==> src/rtl/alu_defs.sv <==
// Shared ALU definitions: op codes produced by ALUControl and the EX-stage
// output buffer state encoding.
package alu_defs;

    localparam logic [3:0] ALU_AND = 4'b0000;
    localparam logic [3:0] ALU_OR  = 4'b0001;
    localparam logic [3:0] ALU_ADD = 4'b0010;
    localparam logic [3:0] ALU_SUB = 4'b0110;
    localparam logic [3:0] ALU_SLT = 4'b0111;
    localparam logic [3:0] ALU_INV = 4'b1111;

    typedef enum logic [1:0] {
        BUF_EMPTY = 2'd0,
        BUF_HEAD  = 2'd1,
        BUF_FULL  = 2'd2
    } buf_state_e;

endpackage

==> src/rtl/alu_ex_stage_core.sv <==
// Combinational ALU: computes result and flags for one op.
// Unknown op codes give result 0 with the illegal flag raised.
module alu_core
    import alu_defs::*;
#(
    parameter int DATA_W = 32
) (
    input  logic [3:0]        ctrl_sig,
    input  logic [DATA_W-1:0] a,
    input  logic [DATA_W-1:0] b,
    output logic [DATA_W-1:0] result,
    output logic              zero,
    output logic              overflow,
    output logic              illegal
);

    localparam int MSB = DATA_W - 1;

    logic signed [DATA_W-1:0] a_s;
    logic signed [DATA_W-1:0] b_s;
    logic signed [DATA_W-1:0] b_eff;
    logic signed [DATA_W-1:0] sum;
    logic                     is_sub;

    assign a_s    = a;
    assign b_s    = b;
    assign is_sub = (ctrl_sig == ALU_SUB);
    assign b_eff  = is_sub ? -b_s : b_s;
    assign sum    = a_s + b_eff;

    // SLT uses a true signed compare so it stays correct when a-b overflows.
    always_comb begin
        result   = '0;
        overflow = 1'b0;
        illegal  = 1'b0;
        case (ctrl_sig)
            ALU_AND: result = a & b;
            ALU_OR:  result = a | b;
            ALU_ADD, ALU_SUB: begin
                result   = sum;
                overflow = (a_s[MSB] == b_eff[MSB]) && (sum[MSB] != a_s[MSB]);
            end
            ALU_SLT: result = {{(DATA_W-1){1'b0}}, (a_s < b_s)};
            default: illegal = 1'b1;
        endcase
        zero = (result == '0);
    end

endmodule

==> src/rtl/alu_ex_stage.sv <==
// EX stage: ALU result registered into a 2-entry (head + skid) buffer
// with valid/ready on both sides and a registered in_ready.
module alu_ex_stage
    import alu_defs::*;
#(
    parameter int DATA_W = 32,
    parameter int REG_AW = 5
) (
    input  logic              clk,
    input  logic              rst,
    input  logic              flush,
    input  logic              in_valid,
    output logic              in_ready,
    input  logic [3:0]        ctrl_sig,
    input  logic [DATA_W-1:0] src_a,
    input  logic [DATA_W-1:0] src_b,
    input  logic [REG_AW-1:0] rd_addr,
    input  logic              reg_write,
    output logic              out_valid,
    input  logic              out_ready,
    output logic [DATA_W-1:0] result,
    output logic              zero,
    output logic              overflow,
    output logic              illegal,
    output logic [REG_AW-1:0] out_rd_addr,
    output logic              out_reg_write
);

    // Stage p0: combinational ALU on the incoming op
    logic [DATA_W-1:0] alu_result_p0;
    logic              alu_zero_p0;
    logic              alu_ovf_p0;
    logic              alu_ill_p0;
    logic              alu_we_p0;

    alu_core #(.DATA_W(DATA_W)) u_alu_core (
        .ctrl_sig (ctrl_sig),
        .a        (src_a),
        .b        (src_b),
        .result   (alu_result_p0),
        .zero     (alu_zero_p0),
        .overflow (alu_ovf_p0),
        .illegal  (alu_ill_p0)
    );

    assign alu_we_p0 = reg_write && !alu_ill_p0;

    // Handshake FSM
    buf_state_e state_q;
    buf_state_e state_d;
    logic       in_ready_q;
    logic       push;
    logic       pop;
    logic       load_head_new;
    logic       load_head_skid;
    logic       load_skid;

    assign push = in_valid && in_ready_q;
    assign pop  = (state_q != BUF_EMPTY) && out_ready;

    always_comb begin
        state_d        = state_q;
        load_head_new  = 1'b0;
        load_head_skid = 1'b0;
        load_skid      = 1'b0;
        if (flush) begin
            state_d = BUF_EMPTY;
        end else begin
            case (state_q)
                BUF_EMPTY: begin
                    if (push) begin
                        state_d       = BUF_HEAD;
                        load_head_new = 1'b1;
                    end
                end
                BUF_HEAD: begin
                    if (push && pop) begin
                        load_head_new = 1'b1;
                    end else if (push) begin
                        state_d   = BUF_FULL;
                        load_skid = 1'b1;
                    end else if (pop) begin
                        state_d = BUF_EMPTY;
                    end
                end
                BUF_FULL: begin
                    if (pop) begin
                        state_d        = BUF_HEAD;
                        load_head_skid = 1'b1;
                    end
                end
                default: state_d = BUF_EMPTY;
            endcase
        end
    end

    // in_ready is computed from the next state so it lands on the same edge.
    always_ff @(posedge clk) begin
        if (rst) begin
            state_q    <= BUF_EMPTY;
            in_ready_q <= 1'b1;
        end else begin
            state_q    <= state_d;
            in_ready_q <= (state_d != BUF_FULL);
        end
    end

    // Stage p1: head (output) and skid registers
    logic [DATA_W-1:0] head_result_p1;
    logic              head_zero_p1;
    logic              head_ovf_p1;
    logic              head_ill_p1;
    logic [REG_AW-1:0] head_rd_p1;
    logic              head_we_p1;

    logic [DATA_W-1:0] skid_result_p1;
    logic              skid_zero_p1;
    logic              skid_ovf_p1;
    logic              skid_ill_p1;
    logic [REG_AW-1:0] skid_rd_p1;
    logic              skid_we_p1;

    always_ff @(posedge clk) begin
        if (rst) begin
            head_result_p1 <= '0;
            head_zero_p1   <= 1'b0;
            head_ovf_p1    <= 1'b0;
            head_ill_p1    <= 1'b0;
            head_rd_p1     <= '0;
            head_we_p1     <= 1'b0;
        end else if (load_head_new) begin
            head_result_p1 <= alu_result_p0;
            head_zero_p1   <= alu_zero_p0;
            head_ovf_p1    <= alu_ovf_p0;
            head_ill_p1    <= alu_ill_p0;
            head_rd_p1     <= rd_addr;
            head_we_p1     <= alu_we_p0;
        end else if (load_head_skid) begin
            head_result_p1 <= skid_result_p1;
            head_zero_p1   <= skid_zero_p1;
            head_ovf_p1    <= skid_ovf_p1;
            head_ill_p1    <= skid_ill_p1;
            head_rd_p1     <= skid_rd_p1;
            head_we_p1     <= skid_we_p1;
        end
    end

    always_ff @(posedge clk) begin
        if (load_skid) begin
            skid_result_p1 <= alu_result_p0;
            skid_zero_p1   <= alu_zero_p0;
            skid_ovf_p1    <= alu_ovf_p0;
            skid_ill_p1    <= alu_ill_p0;
            skid_rd_p1     <= rd_addr;
            skid_we_p1     <= alu_we_p0;
        end
    end

    assign in_ready      = in_ready_q;
    assign out_valid     = (state_q != BUF_EMPTY);
    assign result        = head_result_p1;
    assign zero          = head_zero_p1;
    assign overflow      = head_ovf_p1;
    assign illegal       = head_ill_p1;
    assign out_rd_addr   = head_rd_p1;
    assign out_reg_write = head_we_p1;

endmodule

==> config.mk <==
export PLATFORM = asap7
export DESIGN_NAME = alu_ex_stage
export DESIGN_NICKNAME = d
export VERILOG_FILES = /design/src/rtl/alu_defs.sv /design/src/rtl/alu_ex_stage_core.sv /design/src/rtl/alu_ex_stage.sv
export SDC_FILE = /design/constraint.sdc
export NUM_CORES = 1
export LEC_CHECK = 0
export BUFFER_PORTS_ARGS = -buffer_cell BUFx2_ASAP7_75t_R
export CAP_MARGIN = 20
export CORE_AREA = 1 1 17 18.8
export CORNER = WC
export CTS_CLUSTER_DIAMETER = 20
export CTS_CLUSTER_SIZE = 28
export DETAILED_ROUTE_END_ITERATION = 16
export DIE_AREA = 0 0 18 19.8
export PLACE_DENSITY = 0.78
export RECOVER_POWER = 100
export SLEW_MARGIN = 20
export SYNTH_ARGS = -nofsm -noshare
export SYNTH_HDL_FRONTEND = slang
export SYNTH_HIERARCHICAL = 1
export SYNTH_MINIMUM_KEEP_SIZE = 0
export SYNTH_SLANG_ARGS = --single-unit
==> constraint.sdc <==
# times in ps, capacitances in fF
create_clock -name clk -period 920 [get_ports clk]
set_input_delay 46 -clock clk [delete_from_list [all_inputs] [get_ports clk]]
set_output_delay 46 -clock clk [all_outputs]
set_load 10 [all_outputs]
==> summary.txt, run 1 <==
reg2reg setup slack: 316 ps
Hold Crit Class: in -> reg
Hold Crit Depth: 3
post-cts resize count: 0
worst hold endpoint: state_q[1]
failing checks: max-slew violations
IR Drop Worst-Case VDD: 1.48 mV
Synth Flop Type: DFFHQNx1
Post-Route WL: 3050 um
Max clock buf depth: 2
Power Density: 2040 nW/um^2
Worst Max-Slew Pin Slew: 559 ps
Hold Violations, Final: 0
die width: 18 um
total die area: 356 um^2
R2R depth: 5
clock root cell: BUFx4
Leak Pwr: 1800 nW
Setup TNS: 0 ps
Finish-stage setup viols: 0
area added between synthesis and finish: 7.38%
sequential area share after synthesis: 17.9%
H-Tree Depth: 3
CTS sink count: 85
vias in the first global route: 10100
gr ovfl total: 0
Clock Latency Late Sink: 93 ps
routability cong.: 0.587
Reg clk slew, reported paths: 36 ps
I/O pins: 122
period utilization: 87.8%
Gate Count Post-Synth: 1213
area taken by multi-input logic gates: 101 um^2
# rows: 65
Max Cap Violations: 0
antenna-violating nets left: 0
core region area: 280 um^2
I/O Buffers: 121
register area: 24.8 um^2
RSZ-0062 raised after global routing: false
total number of yosys warnings: 33
hpwl dp: 2410 um
FF+latch count, synth: 85
worst hold start: out_ready
crit start category: input port
Synth Net Count: 1293
vias after detailed routing: 11100
Clock Skews: 6.09 ps
r2r startpoint: state_q[0]
largest net degree at the start of global routing: 83
fmax: 1240 MHz
average wire per standard cell: 2.13 um
DR pass1 iterations: 4
first-pass GRT wire length: 4840 um
CP Data Required Time: 991 ps
Critical Path End Type: flop
routed vias/inst: 7.72
share of cells above drive strength 1: 39.3%
post-layout util: 53.3%
Remaining DRCs: 0
Syn Area/Cell: 0.114 um^2
relative slew slack: -74.5%
Syn Std Cell Area: 139 um^2
Unique masters post-synth: 45
GRT Util Overall: 10.2%
Post-CTS Setup Repair Bufs: 0
status: finished with violations
layout net count: 1377
fin crit period: 808 ps
Data arrival, critical path: 879 ps
Num CTS Buffers: 9
Initial Util: 49.6%
# fillers: 1480
antenna cells: 0
CTS Hold Bufs: 6
Worst R2R End: skid_result_p1[9]
CTS tree: done
Crit Path Class: in -> reg
die height: 19.8 um
Max Slew Vio Count: 125
1st-iter DRT viols: 343
crit path max fanout: 51
async set-or-reset flop fraction in the synthesized netlist: 0%
-- through the flow --
| step | setup slack (ps) | total power [mW] | std cells | instance area (um^2) | hold slack, ps |
|---|---|---|---|---|---|
| floorplan | 1.25 | 0.231 | 1213 | 139 | 58.7 |
| global placement | 29.0 | 0.248 | 1408 | 146 | 87.3 |
| detailed placement | 18.6 | 0.250 | 1410 | 147 | 86.8 |
| CTS | 122 | 0.303 | 1431 | 149 | 0.897 |
| global route | 104 | 0.313 | 1431 | 149 | 0.192 |
| finish | 112 | 0.303 | 1431 | 149 | 3.49 |
-- logic make-up after synthesis --
| family | Yosys count | share of synthesized area [%] |
|---|---|---|
| and+or+nand+nor | 435 | 29.8 |
| AOI/OAI and AO/OA | 320 | 25.6 |
| buffers and inverters | 210 | 9.13 |
| xor gates and xnor gates | 98 | 11.4 |
| DFF | 85 | 17.9 |
| adders and majority gates | 65 | 6.20 |
-- layer usage --
layer  global-route usage [%]  share of wire, %  up-vias  wire length (um)
M7                          0                 0        -                 0
M6                          0                 0        0                 0
M5                       1.75               2.1        0                65
M4                       1.98                12       69               351
M3                       21.1                49      680              1510
M2                       24.2                37     5923              1120
M1                          -                 -     4380                 -
-- synth_stat cells, types with 6 or more instances --
| cell | count | area (um^2) |
|---|---|---|
| NOR3x1 | 6 | 0.962 |
| OA211x2 | 18 | 2.10 |
| AND5x1 | 13 | 1.52 |
| BUFx2 | 56 | 4.08 |
| AO21x1 | 138 | 12.1 |
| OR4x1 | 21 | 2.14 |
| AND4x1 | 24 | 2.45 |
| AND3x1 | 76 | 6.65 |
| INVx1 | 124 | 5.42 |
| NOR2x1 | 63 | 5.51 |
| XNOR2x2 | 70 | 11.2 |
| OR3x1 | 67 | 5.86 |
| OR2x2 | 24 | 2.10 |
| XOR2x2 | 23 | 3.69 |
| AND2x2 | 72 | 6.30 |
| NAND3x1 | 8 | 1.28 |
| OAI21x1 | 51 | 5.95 |
| BUFx3 | 17 | 1.49 |
| AO22x1 | 7 | 0.919 |
| OR5x1 | 7 | 0.816 |
| BUFx6f | 9 | 1.31 |
| DFFHQNx1 | 85 | 24.8 |
| AOI21x1 | 17 | 1.98 |
| AOI22x1 | 10 | 1.46 |
| OA31x2 | 12 | 2.62 |
| MAJx2 | 64 | 8.40 |
| AO32x1 | 8 | 0.933 |
| OA21x2 | 40 | 4.08 |
| NAND2x1 | 46 | 4.02 |
-- layout make-up --
| type | count | share of cell area, % |
|---|---|---|
| Clock inverter | 1 | 0.0686 |
| Inverter | 126 | 3.74 |
| Multi-Input combinational cell | 918 | 67.9 |
| Tap cell | 130 | 2.55 |
| Sequential cell | 85 | 16.6 |
| Timing Repair Buffer | 157 | 7.87 |
| Clock buffer | 14 | 1.18 |
-- how the worst max path moves through the flow --
stage           startpoint  cells past startpoint   end
6_report       ctrl_sig[0]                     17  zero
5_1_grt        ctrl_sig[3]                     17  zero
4_1_cts        ctrl_sig[0]                     17  zero
3_5_place_dp   ctrl_sig[0]                     17  zero
3_3_place_gp   ctrl_sig[0]                     17  zero
2_1_floorplan  ctrl_sig[0]                     21  zero
-- placed cells by master (no fill, tap or decap), types with 46 or more instances in the layout --
master	count
AND2x2	72
AND3x1	76
AO21x1	138
BUFx2	154
DFFHQNx1	85
INVx1	124
MAJx2	64
NAND2x1	46
NOR2x1	63
OAI21x1	51
OR3x1	67
XNOR2x2	70
-- state kept, by name, summed over array words and instances, names as in the netlist --
register / cells
zero: 1
out_reg_write: 1
state_q: 2
skid_result_p1: 32
skid_zero_p1: 1
skid_ovf_p1: 1
illegal: 1
result: 32
skid_ill_p1: 1
overflow: 1
out_rd_addr: 5
in_ready: 1
skid_rd_p1: 5
skid_we_p1: 1
-- power by group --
group	switching [mW]	internal (mW)	leakage (nW)	total (mW)
clock	0.0280	0.0281	33.1	0.0561
sequential	0.00839	0.106	243	0.115
combinational	0.0645	0.0663	1530	0.132
total	0.101	0.201	1800	0.303
-- worst max-delay path: stages --
cell and delay (ps):
BUFx2 32, INVx4 18, AND4x1 67, BUFx6f 69
OA21x2 60, XNOR2x2 60, MAJx2 50, AO21x1 51
INVx1 25, AND4x1 48, OA31x2 44, AND5x1 60
AND4x1 48, AND5x1 64, AND5x2 51, AND3x1 38
AO21x1 26
(Power assumes the default switching activity.)
==> run 2: changes to the inputs <==
--- a/config.mk
+++ b/config.mk
@@ -13,8 +13,8 @@
 export CTS_CLUSTER_SIZE = 28
 export DETAILED_ROUTE_END_ITERATION = 16
 export DIE_AREA = 0 0 18 19.8
-export PLACE_DENSITY = 0.78
-export RECOVER_POWER = 100
+export PLACE_DENSITY = 0.81
+export RECOVER_POWER = 25
 export SLEW_MARGIN = 20
 export SYNTH_ARGS = -nofsm -noshare
 export SYNTH_HDL_FRONTEND = slang
==> run 2 against run 1 <==
  * The run now ends clean
  * Core utilization grew 0.59 points
  * Sequential power is essentially flat
  * Register-to-register slack gained 46 ps
  * Wire length is essentially flat
  * Power grew 0.17%
  * Hold slack gained 5.1 ps
  * Critical path type unchanged
  * Non-clock buffer count grew 8
  * Clock power shrank 1%
  * Count of clock-buffer cells in the layout shrank 3
==> summary.txt, run 2 (synthesis gave the netlist of run 1 again) <==
status: finished clean
Critical Path Max Stage Delay: 104 ps
Crit Path Class: in -> reg
Num CTS Buffers: 9
1st-iter DRT viols: 287
Hold Crit Class: in -> reg
core region area: 280 um^2
M4 wire len: 343 um
relative slew slack: 22.9%
commonest non-fill, non-tap cell in the layout: BUFx2
M3 Use GR: 21.1%
I/O Buffers: 121
CP Data Required Time: 992 ps
routed vias/inst: 7.69
# rows: 65
# fillers: 1477
vias in the first global route: 9924
Reg clk slew, reported paths: 39 ps
Setup TNS: 0 ps
crit start category: input port
period utilization: 87.0%
IR Drop Worst-Case VDD: 1.42 mV
CP cell instances: BUFx2 -> OR5x1 -> OR3x1 -> AND2x2 -> XNOR2x2 -> BUFx2 -> AND2x2 -> AND4x1 -> AO32x1 -> OA211x2 -> OA21x2 -> OA21x2 -> OA31x2 -> AND5x1 -> AND5x2 -> AND3x1 -> AO21x1
share of cells above drive strength 1: 39.8%
M2 usage: 24.0%
RSZ-0062 raised after global routing: false
worst path buffer plus inverter count: 2
die height: 19.8 um
clock root cell: BUFx4
Max Slew Vio Count: 0
fmax: 1250 MHz
crit path max fanout: 7
DR WL M3: 1520 um
DR pass1 iterations: 4
Max clock buf depth: 2
I/O pins: 122
vias after detailed routing: 11100
Clock Latency Late Sink: 96 ps
Critical Path End Type: flop
hpwl dp: 2410 um
H-Tree Depth: 3
area added between synthesis and finish: 8.57%
fin crit period: 800 ps
Clk pwr share: 18.2%
layout net count: 1385
total die area: 356 um^2
Comb power frac: 44.0%
Cell Int Power: 0.199 mW
CP top delay family: simple AND/OR/NAND/NOR gates
Data arrival, critical path: 872 ps
Hold Violations, Final: 0
most frequent cells in the layout: 156 x BUFx2, 138 x AO21x1, 123 x INVx1
CTS sink count: 85
Power Density: 2020 nW/um^2
Max Cap Violations: 0
Post-Route WL: 3050 um
routability cong.: 0.589
grt M4 use: 1.81%
Clock Skews: 6.89 ps
average wire per standard cell: 2.12 um
die width: 18 um
Remaining DRCs: 0
Initial Util: 49.6%
gr ovfl total: 0
largest net degree at the start of global routing: 83
antenna-violating nets left: 0
busiest grt layer: M2
first-pass GRT wire length: 4780 um
post-cts resize count: 0
sw power: 0.103 mW
wl on M2: 1130 um
Hold WS: 8.63 ps
switching share of power: 33.9%
Leak Pwr: 1850 nW
critical path's slowest cell: OR5x1
antenna cells: 0
CTS tree: done
Finish-stage setup viols: 0
Seq pwr share: 37.8%
GRT Util Overall: 10.1%
Worst Max-Slew Pin Slew: 247 ps
==> run 2: through the flow <==
stage	worst slack, ps	instance area, um^2	std cells	power, mW	util [%]
after detailed placement	25.8	147	1412	0.250	52.6
after CTS	127	150	1435	0.303	53.5
after global placement	31.4	147	1410	0.248	52.4
final	120	151	1439	0.304	53.8
after floorplan	1.25	139	1213	0.231	-
after global routing	109	151	1439	0.313	53.8
==> run 2: final cells by class <==
| type | count | area [um^2] | area share [%] |
|---|---|---|---|
| Multi-Input combinational cell | 918 | 101 | 67.2 |
| Sequential cell | 85 | 24.8 | 16.5 |
| Timing Repair Buffer | 165 | 13.2 | 8.74 |
| Inverter | 126 | 5.58 | 3.71 |
| Tap cell | 130 | 3.79 | 2.52 |
| Clock buffer | 11 | 1.47 | 0.978 |
| Clock inverter | 4 | 0.539 | 0.358 |
==> run 2: routing by layer <==
| layer | vias up | part of all wire, % |
|---|---|---|
| M3 | 672 | 50 |
| M7 | - | 0 |
| M5 | 0 | 1.9 |
| M2 | 5926 | 37 |
| M4 | 66 | 11 |
| M1 | 4395 | - |
| M6 | 0 | 0 |
==> run 2: worst paths after layout <==
| path | start | end | slack, ps | depth (start not counted) |
|---|---|---|---|---|
| setup / recovery | src_b[6] | zero | 120 | 17 |
| hold / removal | rd_addr[4] | skid_rd_p1[4] | 9 | 3 |
| setup reg to reg | state_q[0] | out_rd_addr[1] | 362 | 6 |
| hold reg to reg | skid_we_p1 | skid_we_p1 | 102 | 2 |
==> run 2: power groups by stage <==
stage	clock network, mW	logic, mW	registers (mW)
2_1_floorplan	0	0.113	0.118
3_3_place_gp	0	0.130	0.118
3_5_place_dp	0	0.132	0.118
4_1_cts	0.0557	0.132	0.115
5_1_grt	0.0581	0.139	0.116
6_report	0.0554	0.134	0.115
==> run 2: repair_timing <==
action / 4_1_cts / 5_1_grt
setup endpoints to repair: 0 / 0
setup buffers: 0 / 0
endpoints found under the hold margin: 13 / 0
hold buffers: 8 / 0
==> run 2: worst reg2reg max path, stage by stage, from the launching register on <==
cell and delay (ps):
DFFHQNx1 122, NAND2x1 37, BUFx2 127, NOR2x1 58
BUFx3 108, OAI21x1 47, AO21x1 37
==> run 3: changes to the inputs <==
--- a/config.mk
+++ b/config.mk
@@ -14,7 +14,6 @@
 export DETAILED_ROUTE_END_ITERATION = 16
 export DIE_AREA = 0 0 18 19.8
 export PLACE_DENSITY = 0.81
-export RECOVER_POWER = 25
 export SLEW_MARGIN = 20
 export SYNTH_ARGS = -nofsm -noshare
 export SYNTH_HDL_FRONTEND = slang
==> run 3 against run 2 <==
  * Hold slack about the same
  * Sequential share of layout area about the same
  * Die area unchanged
  * Clock skew unchanged
  * Via count about the same
  * Flip-flop and latch count unchanged
  * Core utilization about the same
  * Critical path type unchanged
  * Highest routed layer unchanged
==> summary.txt, run 3 (synthesis gave the netlist of run 1 again) <==
status: finished clean
Hold Crit Class: in -> reg
routability cong.: 0.589
Clock Skews: 6.89 ps
average wire per standard cell: 2.12 um
layout net count: 1385
switching share of power: 33.9%
sw power: 0.103 mW
CTS sink count: 85
Critical Path End Type: flop
Clock Latency Late Sink: 96 ps
vias in the first global route: 9924
Power Density: 2020 nW/um^2
clock root cell: BUFx4
post-cts resize count: 0
Reg clk slew, reported paths: 39 ps
critical path's slowest cell: OR5x1
wl on M2: 1130 um
Max Cap Violations: 0
CTS tree: done
first-pass GRT wire length: 4780 um
most frequent cells in the layout: 155 x BUFx2, 138 x AO21x1, 123 x INVx1
CP Data Required Time: 992 ps
Setup TNS: 0 ps
antenna-violating nets left: 0
Max clock buf depth: 2
commonest non-fill, non-tap cell in the layout: BUFx2
relative slew slack: 22.8%
I/O pins: 122
crit start category: input port
Max Slew Vio Count: 0
vias after detailed routing: 11100
CP cell instances: BUFx2 -> OR5x1 -> OR3x1 -> AND2x2 -> XNOR2x2 -> BUFx2 -> AND2x2 -> AND4x1 -> AO32x1 -> OA211x2 -> OA21x2 -> OA21x2 -> OA31x2 -> AND5x1 -> AND5x2 -> AND3x1 -> AO21x1
# rows: 65
die width: 18 um
gr ovfl total: 0
Remaining DRCs: 0
die height: 19.8 um
Initial Util: 49.6%
Data arrival, critical path: 872 ps
antenna cells: 0
Post-Route WL: 3050 um
Hold Violations, Final: 0
routed vias/inst: 7.69
Critical Path Max Stage Delay: 104 ps
I/O Buffers: 121
Clk pwr share: 18.2%
post-layout util: 53.9%
core region area: 280 um^2
fin crit period: 800 ps
H-Tree Depth: 3
Cell Int Power: 0.199 mW
total die area: 356 um^2
reg2reg setup slack: 358 ps
Leak Pwr: 1860 nW
Finish-stage setup viols: 0
1st-iter DRT viols: 287
Crit Path Class: in -> reg
M4 wire len: 343 um
largest net degree at the start of global routing: 83
DR pass1 iterations: 4
DR WL M3: 1520 um
Num CTS Buffers: 9
crit path max fanout: 7
share of cells above drive strength 1: 39.8%
IR Drop Worst-Case VDD: 1.42 mV
Worst Max-Slew Pin Slew: 247 ps
period utilization: 87.0%
GRT Util Overall: 10.1%
Comb power frac: 44.0%
RSZ-0062 raised after global routing: false
fmax: 1250 MHz
hpwl dp: 2410 um
area added between synthesis and finish: 8.64%
Seq pwr share: 37.8%
## run 3: cell count changes in the layout (fill, tap and decap cells not counted)
cell	delta
BUFx5	+1
OR2x6	+1
BUFx2	-1
OR2x4	-1
## run 3: routing by layer
layer	vias to the layer above	track usage [%]	share of wire (%)
M1	4395	-	-
M3	669	21.1	50
M6	0	0	0
M4	66	1.81	11
M7	-	0	0
M2	5932	24.0	37
M5	0	1.76	1.9
## run 3: worst paths after layout
path	to	from	cells past startpoint
max	zero	src_b[6]	17
min	skid_rd_p1[4]	rd_addr[4]	3
max reg2reg	out_rd_addr[1]	state_q[0]	6
min reg2reg	skid_we_p1	skid_we_p1	2
## run 3: critical path: cells and delay by family
family	cells	cell delay, ps
xor+xnor	1	46
buf+inv	2	64
simple gates	8	478
compound gates	6	234
## run 3: layout make-up
| type | instances | area [um^2] |
|---|---|---|
| Inverter | 126 | 5.58 |
| Tap cell | 130 | 3.79 |
| Clock inverter | 4 | 0.539 |
| Timing Repair Buffer | 165 | 13.2 |
| Multi-Input combinational cell | 918 | 101 |
| Sequential cell | 85 | 24.8 |
| Fill cell | 1477 | 129 |
| Clock buffer | 11 | 1.47 |
## run 3: what timing repair did
item,in CTS,in global routing
endpoints found under the hold margin,13,0
hold buffers,8,0
setup buffers,0,0
## run 3: stage by stage
step / worst slack (ps) / power (mW) / instance area [um^2] / cells / hold WS, ps
global placement: 31.4 / 0.248 / 147 / 1410 / 87.0
floorplan: 1.25 / 0.231 / 139 / 1213 / 58.7
global route: 109 / 0.313 / 151 / 1439 / 4.47
finish: 120 / 0.304 / 151 / 1439 / 8.63
CTS: 127 / 0.303 / 150 / 1435 / 6.28
detailed placement: 25.8 / 0.250 / 147 / 1412 / 87.0
## run 3: power groups by stage
stage | clock, mW | sequential, mW | combinational, mW
floorplan | 0 | 0.118 | 0.113
detailed placement | 0 | 0.118 | 0.132
global placement | 0 | 0.118 | 0.130
global route | 0.0581 | 0.116 | 0.139
finish | 0.0554 | 0.115 | 0.134
CTS | 0.0557 | 0.115 | 0.132
